File: src/rtl/ongoru_pkg.sv
// Shared types for the bimodal predictor: 2-bit counter encoding, in-flight entry, saturating helpers.
// Build option ONGORU_BTB_EN (see iki_bit_ongorucu) does not change anything in this package.
package ongoru_pkg;

    localparam int ONGORU_PC_LEN = 32;

    typedef enum logic [1:0] {
        SNT = 2'b00,
        WNT = 2'b01,
        WT  = 2'b10,
        ST  = 2'b11
    } ctr_t;

    typedef struct packed {
        logic [ONGORU_PC_LEN-1:0] pc;
        logic                     tkn;
        logic [ONGORU_PC_LEN-1:0] trg_pc;
    } inflight_t;

    function automatic ctr_t ctr_inc(input ctr_t c);
        return (c == ST) ? ST : ctr_t'(c + 2'd1);
    endfunction

    function automatic ctr_t ctr_dec(input ctr_t c);
        return (c == SNT) ? SNT : ctr_t'(c - 2'd1);
    endfunction

endpackage

File: src/rtl/ongoru_inflight_fifo.sv
// In-flight prediction FIFO: push at tail, pop at head, flush empties it; flush wins over push/pop.
// Unaffected by ONGORU_BTB_EN.
module ongoru_inflight_fifo
    import ongoru_pkg::*;
#(
    parameter int  DEPTH   = 4,
    parameter type entry_t = inflight_t
) (
    input  logic   clk_i,
    input  logic   rstn_i,
    input  logic   push_i,
    input  logic   pop_i,
    input  logic   flush_i,
    input  entry_t push_data_i,
    output entry_t head_o,
    output logic   full_o,
    output logic   empty_o
);
    localparam int PTR_W = (DEPTH > 1) ? $clog2(DEPTH) : 1;
    localparam int CNT_W = $clog2(DEPTH) + 1;
    localparam logic [PTR_W-1:0] PTR_MASK = PTR_W'(DEPTH - 1);

    entry_t            mem_q [DEPTH];
    logic [PTR_W-1:0]  wr_ptr_q, rd_ptr_q;
    logic [CNT_W-1:0]  cnt_q;
    logic              do_push, do_pop;

    assign full_o  = (cnt_q == CNT_W'(DEPTH));
    assign empty_o = (cnt_q == '0);
    assign do_push = push_i && !full_o;
    assign do_pop  = pop_i && !empty_o;
    assign head_o  = mem_q[rd_ptr_q];

    always_ff @(posedge clk_i) begin
        if (do_push) begin
            mem_q[wr_ptr_q] <= push_data_i;
        end
    end

    always_ff @(posedge clk_i or negedge rstn_i) begin
        if (!rstn_i) begin
            wr_ptr_q <= '0;
            rd_ptr_q <= '0;
            cnt_q    <= '0;
        end else if (flush_i) begin
            wr_ptr_q <= '0;
            rd_ptr_q <= '0;
            cnt_q    <= '0;
        end else begin
            if (do_push) begin
                wr_ptr_q <= (wr_ptr_q + 1'b1) & PTR_MASK;
            end
            if (do_pop) begin
                rd_ptr_q <= (rd_ptr_q + 1'b1) & PTR_MASK;
            end
            case ({do_push, do_pop})
                2'b10:   cnt_q <= cnt_q + 1'b1;
                2'b01:   cnt_q <= cnt_q - 1'b1;
                default: cnt_q <= cnt_q;
            endcase
        end
    end

endmodule

File: src/rtl/iki_bit_ongorucu.sv
// Bimodal 2-bit branch predictor with in-flight tracking, in-order training and mispredict redirect.
// Define ONGORU_BTB_EN to add a tagged direct-mapped BTB; default build predicts pc+4 as target.
module iki_bit_ongorucu
    import ongoru_pkg::*;
#(
    parameter int PC_LEN         = ONGORU_PC_LEN,
    parameter int TBL_IDX_LEN    = 6,
    parameter int INFLIGHT_DEPTH = 4
) (
    input  logic              clk_i,
    input  logic              rstn_i,
    input  logic              fetch_valid_i,
    input  logic [PC_LEN-1:0] fetch_pc_i,
    output logic              fetch_ready_o,
    output logic              pred_valid_o,
    output logic              pred_tkn_o,
    output logic [PC_LEN-1:0] pred_trg_pc_o,
    input  logic              upd_valid_i,
    input  logic [PC_LEN-1:0] upd_pc_i,
    input  logic              upd_tkn_i,
    input  logic [PC_LEN-1:0] upd_trg_pc_i,
    output logic              redirect_valid_o,
    output logic [PC_LEN-1:0] redirect_pc_o,
    output logic              err_o
);
    localparam int TBL_SIZE = 1 << TBL_IDX_LEN;

    ctr_t                   ctr_q [TBL_SIZE];
    ctr_t                   f_ctr;
    inflight_t              head, push_entry;
    logic                   fifo_full, fifo_empty;
    logic                   fetch_acc, upd_acc, mispredict, push;
    logic [TBL_IDX_LEN-1:0] f_idx, u_idx;
    logic [PC_LEN-1:0]      f_seq_pc, u_seq_pc, f_trg;
    logic                   f_tkn;

    logic              pred_valid_d, pred_valid_q;
    logic              pred_tkn_d, pred_tkn_q;
    logic [PC_LEN-1:0] pred_trg_d, pred_trg_q;
    logic              redirect_valid_d, redirect_valid_q;
    logic [PC_LEN-1:0] redirect_pc_d, redirect_pc_q;
    logic              err_d, err_q;

    assign f_idx     = fetch_pc_i[TBL_IDX_LEN+1:2];
    assign u_idx     = upd_pc_i[TBL_IDX_LEN+1:2];
    assign f_ctr     = ctr_q[f_idx];
    assign f_seq_pc  = fetch_pc_i + PC_LEN'(4);
    assign u_seq_pc  = upd_pc_i + PC_LEN'(4);
    assign fetch_ready_o = !fifo_full;
    assign fetch_acc = fetch_valid_i && fetch_ready_o;
    assign upd_acc   = upd_valid_i && !fifo_empty;
    // A fetch coinciding with a mispredict belongs to the wrong path: drop it.
    assign push      = fetch_acc && !mispredict;

`ifdef ONGORU_BTB_EN
    localparam int TAG_W = PC_LEN - TBL_IDX_LEN - 2;

    logic              btb_vld_q [TBL_SIZE];
    logic [TAG_W-1:0]  btb_tag_q [TBL_SIZE];
    logic [PC_LEN-1:0] btb_trg_q [TBL_SIZE];
    logic              btb_hit;

    assign btb_hit    = btb_vld_q[f_idx] &&
                        (btb_tag_q[f_idx] == fetch_pc_i[PC_LEN-1:TBL_IDX_LEN+2]);
    assign f_tkn      = btb_hit && f_ctr[1];
    assign f_trg      = f_tkn ? btb_trg_q[f_idx] : f_seq_pc;
    assign mispredict = upd_acc && ((head.tkn != upd_tkn_i) ||
                                    (upd_tkn_i && (head.trg_pc != upd_trg_pc_i)));

    always_ff @(posedge clk_i or negedge rstn_i) begin
        if (!rstn_i) begin
            for (int i = 0; i < TBL_SIZE; i++) begin
                btb_vld_q[i] <= 1'b0;
                btb_tag_q[i] <= '0;
                btb_trg_q[i] <= '0;
            end
        end else if (upd_acc && upd_tkn_i) begin
            btb_vld_q[u_idx] <= 1'b1;
            btb_tag_q[u_idx] <= upd_pc_i[PC_LEN-1:TBL_IDX_LEN+2];
            btb_trg_q[u_idx] <= upd_trg_pc_i;
        end
    end

    logic unused_bits;
    assign unused_bits = ^{fetch_pc_i[1:0]};
`else
    assign f_tkn      = f_ctr[1];
    assign f_trg      = f_seq_pc;
    assign mispredict = upd_acc && (head.tkn != upd_tkn_i);

    logic unused_bits;
    assign unused_bits = ^{fetch_pc_i, head.trg_pc};
`endif

    assign push_entry = '{pc: fetch_pc_i, tkn: f_tkn, trg_pc: f_trg};

    ongoru_inflight_fifo #(
        .DEPTH   (INFLIGHT_DEPTH),
        .entry_t (inflight_t)
    ) u_fifo (
        .clk_i       (clk_i),
        .rstn_i      (rstn_i),
        .push_i      (push),
        .pop_i       (upd_acc),
        .flush_i     (mispredict),
        .push_data_i (push_entry),
        .head_o      (head),
        .full_o      (fifo_full),
        .empty_o     (fifo_empty)
    );

    always_comb begin
        pred_valid_d     = push;
        pred_tkn_d       = pred_tkn_q;
        pred_trg_d       = pred_trg_q;
        redirect_valid_d = mispredict;
        redirect_pc_d    = redirect_pc_q;
        err_d            = err_q;
        if (push) begin
            pred_tkn_d = f_tkn;
            pred_trg_d = f_trg;
        end
        if (mispredict) begin
            redirect_pc_d = upd_tkn_i ? upd_trg_pc_i : u_seq_pc;
        end
        // Out-of-order resolution still trains and pops, but is flagged.
        if ((upd_valid_i && fifo_empty) || (upd_acc && (upd_pc_i != head.pc))) begin
            err_d = 1'b1;
        end
    end

    always_ff @(posedge clk_i or negedge rstn_i) begin
        if (!rstn_i) begin
            for (int i = 0; i < TBL_SIZE; i++) begin
                ctr_q[i] <= WNT;
            end
            pred_valid_q     <= 1'b0;
            pred_tkn_q       <= 1'b0;
            pred_trg_q       <= '0;
            redirect_valid_q <= 1'b0;
            redirect_pc_q    <= '0;
            err_q            <= 1'b0;
        end else begin
            if (upd_acc) begin
                ctr_q[u_idx] <= upd_tkn_i ? ctr_inc(ctr_q[u_idx]) : ctr_dec(ctr_q[u_idx]);
            end
            pred_valid_q     <= pred_valid_d;
            pred_tkn_q       <= pred_tkn_d;
            pred_trg_q       <= pred_trg_d;
            redirect_valid_q <= redirect_valid_d;
            redirect_pc_q    <= redirect_pc_d;
            err_q            <= err_d;
        end
    end

    assign pred_valid_o     = pred_valid_q;
    assign pred_tkn_o       = pred_tkn_q;
    assign pred_trg_pc_o    = pred_trg_q;
    assign redirect_valid_o = redirect_valid_q;
    assign redirect_pc_o    = redirect_pc_q;
    assign err_o            = err_q;

endmodule

File: config.mk
export PLATFORM = asap7
export DESIGN_NAME = iki_bit_ongorucu
export DESIGN_NICKNAME = d
export VERILOG_FILES = /design/src/rtl/ongoru_pkg.sv /design/src/rtl/ongoru_inflight_fifo.sv /design/src/rtl/iki_bit_ongorucu.sv
export SDC_FILE = /design/constraint.sdc
export NUM_CORES = 1
export LEC_CHECK = 0
export ABC_CLOCK_PERIOD_IN_PS = 545
export BUFFER_PORTS_ARGS = -buffer_cell BUFx2_ASAP7_75t_R
export CAP_MARGIN = 20
export CORE_MARGIN = 0.5
export CORE_UTILIZATION = 61
export CORNER = TC
export CTS_BUF_LIST = BUFx16f_ASAP7_75t_R
export DETAILED_ROUTE_END_ITERATION = 16
export PLACE_DENSITY = 0.91
export SYNTH_ARGS = -nofsm -noshare
export SYNTH_HDL_FRONTEND = slang
export SYNTH_SLANG_ARGS = --single-unit
File: constraint.sdc
# times in ps, capacitances in fF
create_clock -name clk_i -period 545 [get_ports clk_i]
set_clock_uncertainty 10 [all_clocks]
set_input_delay 109 -clock clk_i [delete_from_list [all_inputs] [get_ports clk_i]]
set_output_delay 109 -clock clk_i [all_outputs]
set_load 2 [all_outputs]
# Word-level counts from Yosys, hierarchy flattened
# Memories as Yosys holds them, arrays and structs flattened.
# Cells that the tools add are included.
# totals
latch_bits	0
mem_count	1
mem_bits_ro	0
out_inout_bits	69
ramBits	260
regBits	203
# mem_list
name	depth	width	read_ports	rd_ports_with_merged_regs	wr	line	source
u_fifo.mem_q	4	65	1	0	1	ongoru_inflight_fifo.sv:23	entry_t mem_q [DEPTH];
# op_classes
multipliers	0
n_shift	0
n_reduce_logical	18
div_mod_pow	0
bitwise_logic	2
n_addsub	8
order_cmp	3
n_mux	21
eq_ne	6
# op_table
op	count
bitwise mux 128 bit	1
adder 32 x 3 -> 32 bit (second input constant)	2
2-to-1 mux 32 bit	1
inequality test 32 bit	1
binary-select mux 2 bit (select 6 bit)	2
2-to-1 mux 2 bit	12
>= comparator 7 bit (second input constant)	2
NOT 6 -> 7 bit	2
demux 2 bit (select 6 bit)	1
logical AND 1 bit	9
less-than comparator 7 x 1 -> 1 bit (second input constant)	1
adder 2 x 1 -> 2 bit (second input constant)	3
case mux 3 bit (2 select lines)	1
== test 2 bit (second input constant)	2
nonzero test 2 bit	2
adder 3 x 1 -> 3 bit (second input constant)	1
== test 3 bit (second input constant)	1
logical NOT 1 bit	3
logical NOT 3 bit	1
2-to-1 mux 3 bit	1
nonzero test 3 bit	1
subtractor 3 x 1 -> 3 bit (second input constant)	1
== test 2 x 1 -> 1 bit (second input constant)	1
logical NOT 2 bit	1
4 further kinds	5

# Longest topological paths before layout
# Gate-level depths: netlist of run 1.
# depth
depth_word	10
depth_mapped	13

# Cells and area by module
# A second synthesis of run 1 with hierarchy kept.
# hier_totals
cells_unflattened	2944
area_unflattened_um2	372.286
# modules_own_cells
module	seq_area_each_um2	area_each_um2	cells_each	n_inst
iki_bit_ongorucu	74.300	192.266	1475	1
ongoru_inflight_fifo	78.470	180.019	1469	1

# Least setup slack after synthesis of run 1
# OpenSTA, ideal clock, no wires.
# synth_path
kind	input to register
from	in fetch_pc_i[5]
to	reg pred_trg_q[31] (netlist: pred_trg_pc_o[31])
stages	9
path_slack_ps	74.9
setup_ps	18.8
t_arrival_ps	441.3
path_cell_list	BUFx6f AND5x2 AND5x2 AND5x2 AND5x2 AND5x1 AND4x2 XOR2x1 OA21x2
# synth_via
elab_chain_len	1
# synth_lines
element	line	source
from (decl)	iki_bit_ongorucu.sv:13	input logic [PC_LEN-1:0] fetch_pc_i,
adder 32 x 3 -> 32 bit	iki_bit_ongorucu.sv:47	assign f_seq_pc = fetch_pc_i + PC_LEN'(4);
to (signal assigned)	iki_bit_ongorucu.sv:149	pred_trg_q <= pred_trg_d;
to (decl)	iki_bit_ongorucu.sv:39	logic [PC_LEN-1:0] pred_trg_d, pred_trg_q;
# No other way between the ends.
# A chain may end at the register's enable or synchronous reset.

# Final worst setup path of run 1
# layout_path
from	reg u_fifo.cnt_q[0]
to	mem u_fifo.mem_q[1][48] (netlist bit)
# layout_via
elab_chain_len	9
# layout_lines
element	line	source
from (decl)	ongoru_inflight_fifo.sv:25	logic [CNT_W-1:0] cnt_q;
from (signal assigned)	ongoru_inflight_fifo.sv:57	2'b10: cnt_q <= cnt_q + 1'b1;
from (signal assigned)	ongoru_inflight_fifo.sv:58	2'b01: cnt_q <= cnt_q - 1'b1;
from (signal assigned)	ongoru_inflight_fifo.sv:59	default: cnt_q <= cnt_q;
logical NOT 3 bit	ongoru_inflight_fifo.sv:29	assign empty_o = (cnt_q == '0);
logical NOT 1 bit	iki_bit_ongorucu.sv:51	assign upd_acc = upd_valid_i && !fifo_empty;
logical AND 1 bit	iki_bit_ongorucu.sv:51	
logical AND 1 bit	iki_bit_ongorucu.sv:89	assign mispredict = upd_acc && (head.tkn != upd_tkn_i);
logical NOT 1 bit	iki_bit_ongorucu.sv:53	assign push = fetch_acc && !mispredict;
logical AND 1 bit	iki_bit_ongorucu.sv:53	
logical AND 1 bit *	ongoru_inflight_fifo.sv:30	assign do_push = push_i && !full_o;
2-to-1 mux 1 bit *	ongoru_inflight_fifo.sv:35	if (do_push) begin
2-to-1 mux 1 bit (implied by the code) *	ongoru_inflight_fifo.sv:36	mem_q[wr_ptr_q] <= push_data_i;
to (decl)	ongoru_inflight_fifo.sv:23	
# Every way passes the cells marked *; elsewhere a longest branch is shown, timed or not.

==> impl_metrics.py, run 1 <==
metrics = {
    "run_status": {
        "status": "finished clean",
    },
    "power_and_ir_drop": {
        "ir_worst_vdd_mv": 5.83,
        "power_density_nw_per_um2": 11800,
        "p_leak_nw": 217,
    },
    "detailed_routing": {
        "drt_iter0_drc": 519,
        "drt-pass1-iter-count": 4,
        "wirelength_um": 6340,
        "antenna_left": 0,
        "routed-via-count": 20500,
        "wl_per_cell_um": 2.50,
        "drc": 0,
        "via_per_inst": 8.07,
    },
    "final_layout": {
        "syn2layout_area_growth_pct": 9.77,
        "layout.cell_area.non_filler_um2": 300,
        "diodes": 0,
        "n_fill_cell": 2056,
        "fin_nets": 2470,
        "drive_gt1_share_pct": 27.0,
    },
    "cts": {
        "cts_buffers": 18,
        "cts_tree": "built",
        "clock_latency_ps": 75,
        "clockBufferDepth": 3,
        "cts-htree-levels": 1,
        "root_buffer": "BUFx16f",
        "cts_resized": 0,
        "cts_setup_buffers": 0,
        "clkTransAtPathRegs_ps": 18,
        "clkSinkCount": 335,
        "holdBufCountCts": 0,
    },
    "place": {
        "gp_congestion": 0.622,
        "numPortBuffers": 169,
        "hpwlAfterDp_um": 4510,
        "place_area_um2": 293,
    },
    "timing": {
        "setup_viol": 0,
        "drv_slew": 0,
        "hold_viol": 0,
        "tightest_slew_ps": 197,
        "rsz0062_at_grt": "no",
        "fin_setup_tns_ps": 0,
        "slew_headroom_pct": 38.5,
        "period_needed_ps": 481,
        "max_freq_mhz": 2080,
        "whs_ps": 26.2,
        "period_share_pct": 88.2,
    },
    "critical_path": {
        "critPathArrivalTime_ps": 529,
        "critical_path.top_delay_family": "simple AND/OR/NAND/NOR gates",
        "crit_start": "u_fifo.cnt_q[0]",
        "crit_top_cell": "NAND2x1",
        "crit_path_top_delay_cell": "DFFASRHQNx1",
        "crit_type": "flop to flop",
        "path_cells": "NAND2x1 -> OR2x2 -> NAND2x1 -> OR3x1 -> NAND2x2 -> INVx1 -> AND3x1 -> BUFx6f -> NOR2x1 -> AO21x1",
        "r2r_start": "u_fifo.cnt_q[0]",
        "cp_max_fo": 65,
        "crit_path_end_kind": "flop",
        "cp_num_buf_inv": 2,
        "cpPeakStageDelay_ps": 72,
        "cp-start-kind": "flop",
        "cp_data_required_time_ps": 593,
    },
    "floorplan": {
        "initial_utilization_pct": 61.6,
        "fp.dieH_um": 22.2,
        "fp-row-count": 78,
        "die_w_um": 22.2,
        "io_pins": 170,
        "die-area_um2": 492,
        "core_area_um2": 445,
    },
    "synth": {
        "synth-compound-area-share_pct": 24.4,
        "synthTopCellsByCount": "353 x AO21x1, 269 x NOR2x1, 203 x DFFASRHQNx1, 187 x INVx1, 143 x NAND2x1",
        "synth_seq_area_share_pct": 42.2,
        "yosysWarnings": 1,
        "synth_comb_area_leader": "compound AO/OA/AOI/OAI gates",
        "synth_top_cells_by_area": "DFFASRHQNx1 28%, DFFHQNx1 14%, AO21x1 11%",
        "syn-cell-area_um2": 274,
        "synthAdderAreaFrac_pct": 0.0959,
        "synthCells": 2071,
        "async_reset_ff_share_pct": 60.6,
        "ys_types": 46,
        "synth_area_per_cell_um2": 0.132,
        "yosysMostFrequentCell": "AO21x1",
        "synth.largest_area_cell": "DFFASRHQNx1",
        "synth_ff_type": "DFFASRHQNx1",
        "synth_xor_area_share_pct": 3.81,
        "synth-seq-cells": 335,
        "synth.top_cell.area_share_pct": 28.1,
        "synth_simple_gate_area_share_pct": 22.5,
    },
    "global_route": {
        "grt_pass1_vias": 18200,
        "grt_max_degree": 84,
        "grt_pass1_wl_um": 9650,
        "grt_remaining_overflow": 0,
        "track_usage_pct": 15.3,
    },
    "job": {
        "cap_violations": 0,
    },
    "hold_path": {
        "hold_class": "primary input to async pin",
    },
}
state kept, by name, indices dropped and copies added (netlist names), 2 cells and up:
| signal | cells |
|---|---|
| pred_trg_pc_o | 32 |
| u_fifo.cnt_q | 3 |
| u_fifo.wr_ptr_q | 2 |
| u_fifo.mem_q | 132 |
| ctr_q | 128 |
| redirect_pc_o | 32 |
| u_fifo.rd_ptr_q | 2 |
kinds of logic (layout without fill, tap and decap cells):
family	Yosys count	count (layout)
adders and majority gates	2	2
other	1	203
buffers and inverters	328	436
xor gates and xnor gates	65	65
AOI/OAI and AO/OA	656	656
DFF	335	335
and+or+nand+nor	684	684
per-stage QoR:
step                      std cells  worst slack [ps]  total power [mW]  util (%)
after floorplan                2273              74.9              2.78         -
after global placement         2505              38.3              2.99      66.0
after detailed placement       2505              32.3              3.03      66.0
after CTS                      2537              91.8              3.52      67.6
after global routing           2537              69.3              3.63      67.6
final                          2537              64.3              3.54      67.6
worst reg2reg max path, stage by stage, from the launching register on:
cell,delay (ps)
DFFASRHQNx1,72
NAND2x1,29
OR2x2,37
NAND2x1,33
OR3x1,57
NAND2x2,34
INVx1,34
AND3x1,29
BUFx6f,31
NOR2x1,77
AO21x1,22
power breakdown:
group          switching, mW  internal, mW  leakage (nW)  total [mW]
Sequential             0.235          1.25          69.2        1.49
Clock                  0.257         0.249          10.6       0.505
Combinational          0.752         0.788           138        1.54
Total                   1.24          2.29           217        3.54
routing by layer:
| metal | routed length (um) | vias up | global-route usage (%) | part of all wire, % |
|---|---|---|---|---|
| M5 | 131 | 4 | 2.08 | 2.1 |
| M2 | 1860 | 10800 | 36.2 | 29 |
| M1 | - | 7340 | - | - |
| M3 | 3160 | 2121 | 32.2 | 50 |
| M6 | 1 | 0 | 0 | 0.016 |
| M4 | 1180 | 192 | 4.54 | 19 |
| M7 | 0 | - | 0 | 0 |
final timing paths:
| path | to | slack [ps] | cells past startpoint |
|---|---|---|---|
| setup / recovery | u_fifo.mem_q[1][48] | 64 | 10 |
| hold / removal | ctr_q[1] | 26 | 1 |
| setup reg to reg | u_fifo.mem_q[1][48] | 64 | 10 |
| hold reg to reg | redirect_pc_o[1] | 47 | 1 |
| max in group asynchronous | ctr_q[122] | 326 | 2 |
| min in group clk_i | redirect_pc_o[1] | 47 | 1 |
layout make-up:
class                      instances  area [um2]  area share (%)
clock inverter                    13       0.860           0.286
tap                              156        4.55            1.51
inverter                         188        8.24            2.74
clock buffer                      19        6.09            2.03
tie                              203        8.88            2.96
multi-input combinational       1407         139            46.3
timing repair buffer             216        17.3            5.75
sequential                       335         115            38.4
layout by cell type, fill, tap and decap left out, types with 27 or more instances in the layout:
master,instances
AO21x1,353
NOR2x1,269
DFFASRHQNx1,203
TIEHIx1,203
INVx1,189
BUFx2,168
NAND2x1,143
DFFHQNx1,132
OA211x2,130
AND2x2,89
AND3x1,74
OA21x2,58
OAI21x1,51
OR2x2,35
BUFx3,34
XOR2x2,33
XNOR2x2,31
AOI21x1,27
Power figures use the tool's default switching activity.
==> run 2: changes to the inputs <==
--- a/config.mk
+++ b/config.mk
@@ -5,6 +5,7 @@
 export SDC_FILE = /design/constraint.sdc
 export NUM_CORES = 1
 export LEC_CHECK = 0
+export ABC_AREA = 1
 export ABC_CLOCK_PERIOD_IN_PS = 545
 export BUFFER_PORTS_ARGS = -buffer_cell BUFx2_ASAP7_75t_R
 export CAP_MARGIN = 20
@@ -13,7 +14,7 @@
 export CORNER = TC
 export CTS_BUF_LIST = BUFx16f_ASAP7_75t_R
 export DETAILED_ROUTE_END_ITERATION = 16
-export PLACE_DENSITY = 0.91
+export PLACE_DENSITY = 0.9
 export SYNTH_ARGS = -nofsm -noshare
 export SYNTH_HDL_FRONTEND = slang
 export SYNTH_SLANG_ARGS = --single-unit
==> run 2 against run 1 <==
  * Critical path depth up 3
  * Maximum frequency up 2.4%
  * Hold slack better by 6.0 ps
  * Synthesized area up 13%
  * Sequential cell count unchanged
  * Setup slack better by 11 ps
  * Final area up 11%
  * Global-route usage down 0.30 points
  * Clock power up 10%
  * Largest cell class unchanged
  * Highest routed layer is now M5
==> impl_metrics.py, run 2 <==
metrics = {
    "final_layout": {
        "reg_top3": "u_fifo.mem_q x132, ctr_q x128",
        "largest_register_ffs": 132,
        "postLayoutCoreUtil_pct": 66.5,
        "fin_nets": 2784,
        "syn2layout_area_growth_pct": 7.90,
        "instances_no_fill": 2862,
        "drive_gt1_share_pct": 19.0,
        "final_common_cell": "NOR2x1",
        "n_fill_cell": 2369,
        "largest-register": "u_fifo.mem_q",
        "diodes": 0,
        "final_cell_mix": "321 x NOR2x1, 279 x OAI21x1, 276 x INVx1",
    },
    "place": {
        "hpwlAfterDp_um": 4990,
        "gp_congestion": 0.610,
        "numPortBuffers": 169,
        "dp_cells": 2826,
        "pre_cts_slack_ps": 60.6,
    },
    "synth": {
        "synth.top_cell.area_share_pct": 24.8,
        "async_reset_ff_share_pct": 60.6,
        "yosysMostFrequentCell": "NOR2x1",
        "synth_area_per_cell_um2": 0.129,
        "ys_types": 38,
        "synth-seq-cells": 335,
        "syn-cell-area_um2": 310,
        "synthCells": 2400,
        "synthTopCellsByCount": "321 x NOR2x1, 279 x OAI21x1, 275 x INVx1, 247 x NAND2x1, 206 x AOI21x1",
        "synth_top_cells_by_area": "DFFASRHQNx1 25%, DFFHQNx1 12%, OAI21x1 10%",
        "synth_seq_area_share_pct": 37.2,
        "synth.largest_area_cell": "DFFASRHQNx1",
        "yosysWarnings": 1,
        "synth_ff_type": "DFFASRHQNx1",
    },
    "timing": {
        "tightest_slew_ps": 201,
        "slew_headroom_pct": 37.3,
        "hold_viol": 0,
        "drv_slew": 0,
        "period_share_pct": 86.2,
        "fin_setup_tns_ps": 0,
        "setup_viol": 0,
        "setup_slack_ps": 75.4,
        "whs_ps": 32.1,
        "max_freq_mhz": 2130,
        "rsz0062_at_grt": "no",
        "period_needed_ps": 470,
    },
    "hold_path": {
        "hold_class": "primary input to async pin",
    },
    "critical_path": {
        "crit_type": "flop to flop",
        "crit_path_end_kind": "flop",
        "cp-start-kind": "flop",
        "critPathArrivalTime_ps": 523,
        "cp_data_required_time_ps": 598,
        "cp_max_fo": 46,
    },
    "floorplan": {
        "core_area_um2": 503,
        "fp.dieH_um": 23.6,
        "fp-row-count": 83,
        "initial_utilization_pct": 61.7,
        "io_pins": 170,
        "die_w_um": 23.6,
        "die-area_um2": 555,
    },
    "cts": {
        "cts-htree-levels": 1,
        "clkTransAtPathRegs_ps": 19,
        "cts_resized": 0,
        "holdBufCountCts": 0,
        "clock_latency_ps": 78,
        "root_buffer": "BUFx16f",
        "clkSinkCount": 335,
        "cts_buffers": 20,
        "cts_setup_buffers": 0,
        "cts_tree": "built",
        "clockBufferDepth": 3,
    },
    "detailed_routing": {
        "route.m3.wl_um": 3670,
        "wirelength_um": 6900,
        "drt_iter0_drc": 450,
        "drt-pass1-iter-count": 4,
        "drc": 0,
        "routed-via-count": 22200,
        "route.m4.wl_um": 949,
        "antenna_left": 0,
        "routed.top_layer": "M5",
        "wl_m2_um": 2070,
        "wl_per_cell_um": 2.41,
        "via_per_inst": 7.75,
    },
    "job": {
        "cap_violations": 0,
    },
    "power_and_ir_drop": {
        "p_leak_nw": 234,
        "power_density_nw_per_um2": 11000,
        "ir_worst_vdd_mv": 6.13,
    },
    "global_route": {
        "grt_pass1_vias": 20500,
        "grt_pass1_wl_um": 10800,
        "grt_remaining_overflow": 0,
        "track_usage_pct": 15.0,
        "grt_max_degree": 115,
    },
    "run_status": {
        "status": "finished clean",
    },
}
[run 2: power by group]
group | internal, mW | leakage, nW | switching [mW]
Combinational | 0.697 | 158 | 1.01
Clock | 0.287 | 12.2 | 0.270
Sequential | 1.21 | 63.8 | 0.223
Total | 2.19 | 234 | 1.51
[run 2: cells by family (layout without fill, tap and decap cells)]
logic type / count (synthesis) / after routing / share of synthesized area (%)
buffers and inverters: 441 / 535 / 8.89
other: 1 / 203 / 0.0141
AOI/OAI and AO/OA: 728 / 728 / 26.8
and+or+nand+nor: 849 / 849 / 24.7
DFF: 335 / 335 / 37.2
xor gates and xnor gates: 46 / 46 / 2.38
[run 2: worst max-delay path, cell delays in order (launching register included)]
cell	delay (ps)
DFFASRHQNx1	59
BUFx3	39
INVx2	19
AO21x1	24
AO21x1	24
NAND2x1	16
XOR2x2	37
INVx2	14
NAND2x2	12
NAND2x2	31
NOR2x1	23
BUFx3	73
NAND2x1	42
OAI21x1	17
[run 2: per-stage QoR]
| step | total power, mW | instance area [um2] |
|---|---|---|
| after detailed placement | 3.15 | 326 |
| final | 3.70 | 335 |
| after floorplan | 2.91 | 319 |
| after CTS | 3.69 | 334 |
| after global routing | 3.81 | 335 |
| after global placement | 3.10 | 326 |
[run 2: cell type report]
type                       instances  area [um2]  share of cell area (%)
clock buffer                      22        7.06                    2.11
clock inverter                    13        1.11                   0.331
inverter                         281        12.5                    3.72
multi-input combinational       1623         167                    50.0
sequential                       335         115                    34.5
tap                              166        4.84                    1.45
tie                              203        8.88                    2.65
timing repair buffer             219        17.8                    5.32
[run 2: metal layers]
metal / vias up / track usage [%]
M1: 8108 / -
M3: 1776 / 33.4
M2: 12100 / 34.4
M5: 0 / 2.87
M4: 206 / 2.44
M6: 0 / 0
M7: - / 0
[run 2: worst paths after layout]
check                                         start                   to  slack (ps)  depth (start not counted)
worst min-delay path                         rstn_i            ctr_q[77]          32                          2
min in group clk_i              u_fifo.mem_q[2][41]  u_fifo.mem_q[2][41]          40                          1
worst max-delay path             u_fifo.rd_ptr_q[0]  u_fifo.mem_q[2][54]          75                         13
max in group asynchronous                    rstn_i            ctr_q[44]         349                          3
worst max register to register   u_fifo.rd_ptr_q[0]  u_fifo.mem_q[2][54]          75                         13
worst min register to register  u_fifo.mem_q[2][41]  u_fifo.mem_q[2][41]          40                          1
==> run 3: changes to the inputs <==
--- a/config.mk
+++ b/config.mk
@@ -10,11 +10,11 @@
 export BUFFER_PORTS_ARGS = -buffer_cell BUFx2_ASAP7_75t_R
 export CAP_MARGIN = 20
 export CORE_MARGIN = 0.5
-export CORE_UTILIZATION = 61
+export CORE_UTILIZATION = 45
 export CORNER = TC
 export CTS_BUF_LIST = BUFx16f_ASAP7_75t_R
 export DETAILED_ROUTE_END_ITERATION = 16
-export PLACE_DENSITY = 0.9
+export PLACE_DENSITY = 0.72
 export SYNTH_ARGS = -nofsm -noshare
 export SYNTH_HDL_FRONTEND = slang
 export SYNTH_SLANG_ARGS = --single-unit
==> run 3 against run 2 <==
  * Count of clock-buffer cells in the layout decreased by 1
  * Via count decreased by 1.7%
  * Sequential cell count unchanged
  * Clock power decreased by 3%
  * Register-to-register slack improved by 13 ps
  * Global-route usage decreased by 3.6 points
  * Combinational power about the same
  * Largest cell class unchanged
  * Highest routed layer unchanged
==> impl_metrics.py, run 3 (synthesis results as in run 2) <==
metrics = {
    "run_status": {
        "status": "finished clean",
    },
    "timing": {
        "drv_slew": 0,
        "slew_headroom_pct": 28.2,
        "tightest_slew_ps": 230,
        "max_freq_mhz": 2190,
        "period_share_pct": 83.9,
        "rsz0062_at_grt": "no",
        "hold_viol": 0,
        "setup_viol": 0,
        "setup_slack_ps": 88.0,
        "period_needed_ps": 457,
        "fin_setup_tns_ps": 0,
    },
    "detailed_routing": {
        "wl_per_cell_um": 2.42,
        "via_per_inst": 7.42,
        "wirelength_um": 7110,
        "drc": 0,
        "routed-via-count": 21800,
        "drt-pass1-iter-count": 4,
        "drt_iter0_drc": 337,
        "antenna_left": 0,
    },
    "cts": {
        "clkTransAtPathRegs_ps": 15,
        "clockBufferDepth": 3,
        "cts-htree-levels": 1,
        "cts_setup_buffers": 0,
        "root_buffer": "BUFx16f",
        "cts_tree": "built",
        "cts_resized": 0,
        "clock_latency_ps": 76,
        "cts_buffers": 20,
        "clkSinkCount": 335,
        "holdBufCountCts": 0,
    },
    "power_and_ir_drop": {
        "swShare_pct": 40.6,
        "p_leak_nw": 233,
        "power_density_nw_per_um2": 10900,
        "clkPwrFrac_pct": 14.7,
        "p_sw_mw": 1.49,
        "p_seq_share_pct": 38.9,
        "p_comb_share_pct": 46.4,
        "ir_worst_vdd_mv": 4.29,
        "p_int_mw": 2.18,
    },
    "floorplan": {
        "io_pins": 170,
        "die-area_um2": 743,
        "initial_utilization_pct": 45.2,
        "fp.dieH_um": 27.3,
        "fp-row-count": 97,
        "die_w_um": 27.3,
        "core_area_um2": 686,
    },
    "place": {
        "gp_congestion": 0.595,
        "numPortBuffers": 169,
        "hpwlAfterDp_um": 5170,
        "pre_cts_slack_ps": 54.9,
    },
    "final_layout": {
        "fin_nets": 2782,
        "syn2layout_area_growth_pct": 8.33,
        "n_fill_cell": 3492,
        "final_common_cell": "NOR2x1",
        "drive_gt1_share_pct": 18.9,
        "largest_register_ffs": 132,
        "reg_top3": "u_fifo.mem_q x132, ctr_q x128",
        "final_cell_mix": "321 x NOR2x1, 279 x INVx1, 279 x OAI21x1",
        "diodes": 0,
        "largest-register": "u_fifo.mem_q",
    },
    "critical_path": {
        "crit_path_top_delay_cell": "DFFASRHQNx1",
        "critPathArrivalTime_ps": 511,
        "crit_type": "flop to flop",
        "cp-start-kind": "flop",
        "crit_path_end_kind": "flop",
        "path_cells": "INVx2 -> AO21x1 -> AO21x1 -> NAND2x1 -> XOR2x2 -> INVx2 -> NAND2x2 -> NAND2x2 -> NOR2x1 -> BUFx3 -> NAND2x1 -> OAI21x1",
        "cp_data_required_time_ps": 599,
        "cpPeakStageDelay_ps": 68,
        "cp_max_fo": 34,
        "cp_num_buf_inv": 3,
        "critical_path.top_delay_family": "simple AND/OR/NAND/NOR gates",
    },
    "global_route": {
        "grt_pass1_vias": 19800,
        "grt_remaining_overflow": 0,
        "track_usage_pct": 11.5,
        "grt_pass1_wl_um": 10900,
        "grt_max_degree": 57,
    },
    "hold_path": {
        "hold_class": "primary input to async pin",
    },
    "job": {
        "cap_violations": 0,
    },
}
[run 3: cell types whose count changed in the layout (fill, tap and decap cells not counted)]
| cell | before | now |
|---|---|---|
| BUFx6f | 9 | 15 |
| BUFx3 | 39 | 34 |
| INVx1 | 276 | 279 |
| BUFx10 | 2 | 0 |
| INVx2 | 10 | 8 |
| BUFx16f | 22 | 21 |
| BUFx24 | 1 | 0 |
| CKINVDCx11 | 1 | 0 |
| INVx3 | 6 | 7 |
| INVx5 | 0 | 1 |
[run 3: layout make-up]
cell class | instances | area (um2) | area share, %
Timing Repair Buffer | 217 | 17.4 | 5.18
Multi-Input combinational cell | 1623 | 167 | 49.8
Sequential cell | 335 | 115 | 34.3
Inverter | 281 | 12.5 | 3.70
Clock buffer | 21 | 6.74 | 2.00
Tie cell | 203 | 8.88 | 2.64
Clock inverter | 15 | 0.919 | 0.273
Tap cell | 243 | 7.09 | 2.11
[run 3: final timing paths]
path,from,to,cells after the start,slack [ps]
setup / recovery,u_fifo.rd_ptr_q[0],u_fifo.mem_q[2][59],12,88
hold / removal,rstn_i,redirect_pc_o[23],1,26
setup reg to reg,u_fifo.rd_ptr_q[0],u_fifo.mem_q[2][59],12,88
hold reg to reg,u_fifo.mem_q[0][47],u_fifo.mem_q[0][47],1,40
max in group asynchronous,rstn_i,ctr_q[20],2,330
min in group clk_i,u_fifo.mem_q[0][47],u_fifo.mem_q[0][47],1,40
[run 3: power by group through the flow]
| stage | registers, mW | clock network, mW | logic, mW |
|---|---|---|---|
| 2_1_floorplan | 1.42 | 0 | 1.49 |
| 3_3_place_gp | 1.44 | 0 | 1.67 |
| 3_5_place_dp | 1.45 | 0 | 1.70 |
| 4_1_cts | 1.43 | 0.543 | 1.70 |
| 5_1_grt | 1.44 | 0.563 | 1.79 |
| 6_report | 1.43 | 0.539 | 1.70 |
[run 3: metal layers]
metal	global-route usage (%)	vias up	wire [um]
M4	1.81	192	714
M5	1.79	0	167
M3	25.5	1299	3780
M7	0	-	0
M6	0	0	0
M2	26.4	12200	2450
M1	-	8105	-
[run 3: metrics by stage]
step | cells | hold WS [ps] | total power [mW] | area, um2 | utilization [%]
floorplan | 2602 | 39.0 | 2.91 | 319 | -
global placement | 2902 | 40.3 | 3.11 | 329 | 47.9
detailed placement | 2902 | 40.8 | 3.14 | 329 | 47.9
CTS | 2938 | 22.6 | 3.67 | 336 | 49.0
global route | 2938 | 22.5 | 3.79 | 336 | 49.0
finish | 2938 | 25.9 | 3.66 | 336 | 49.0
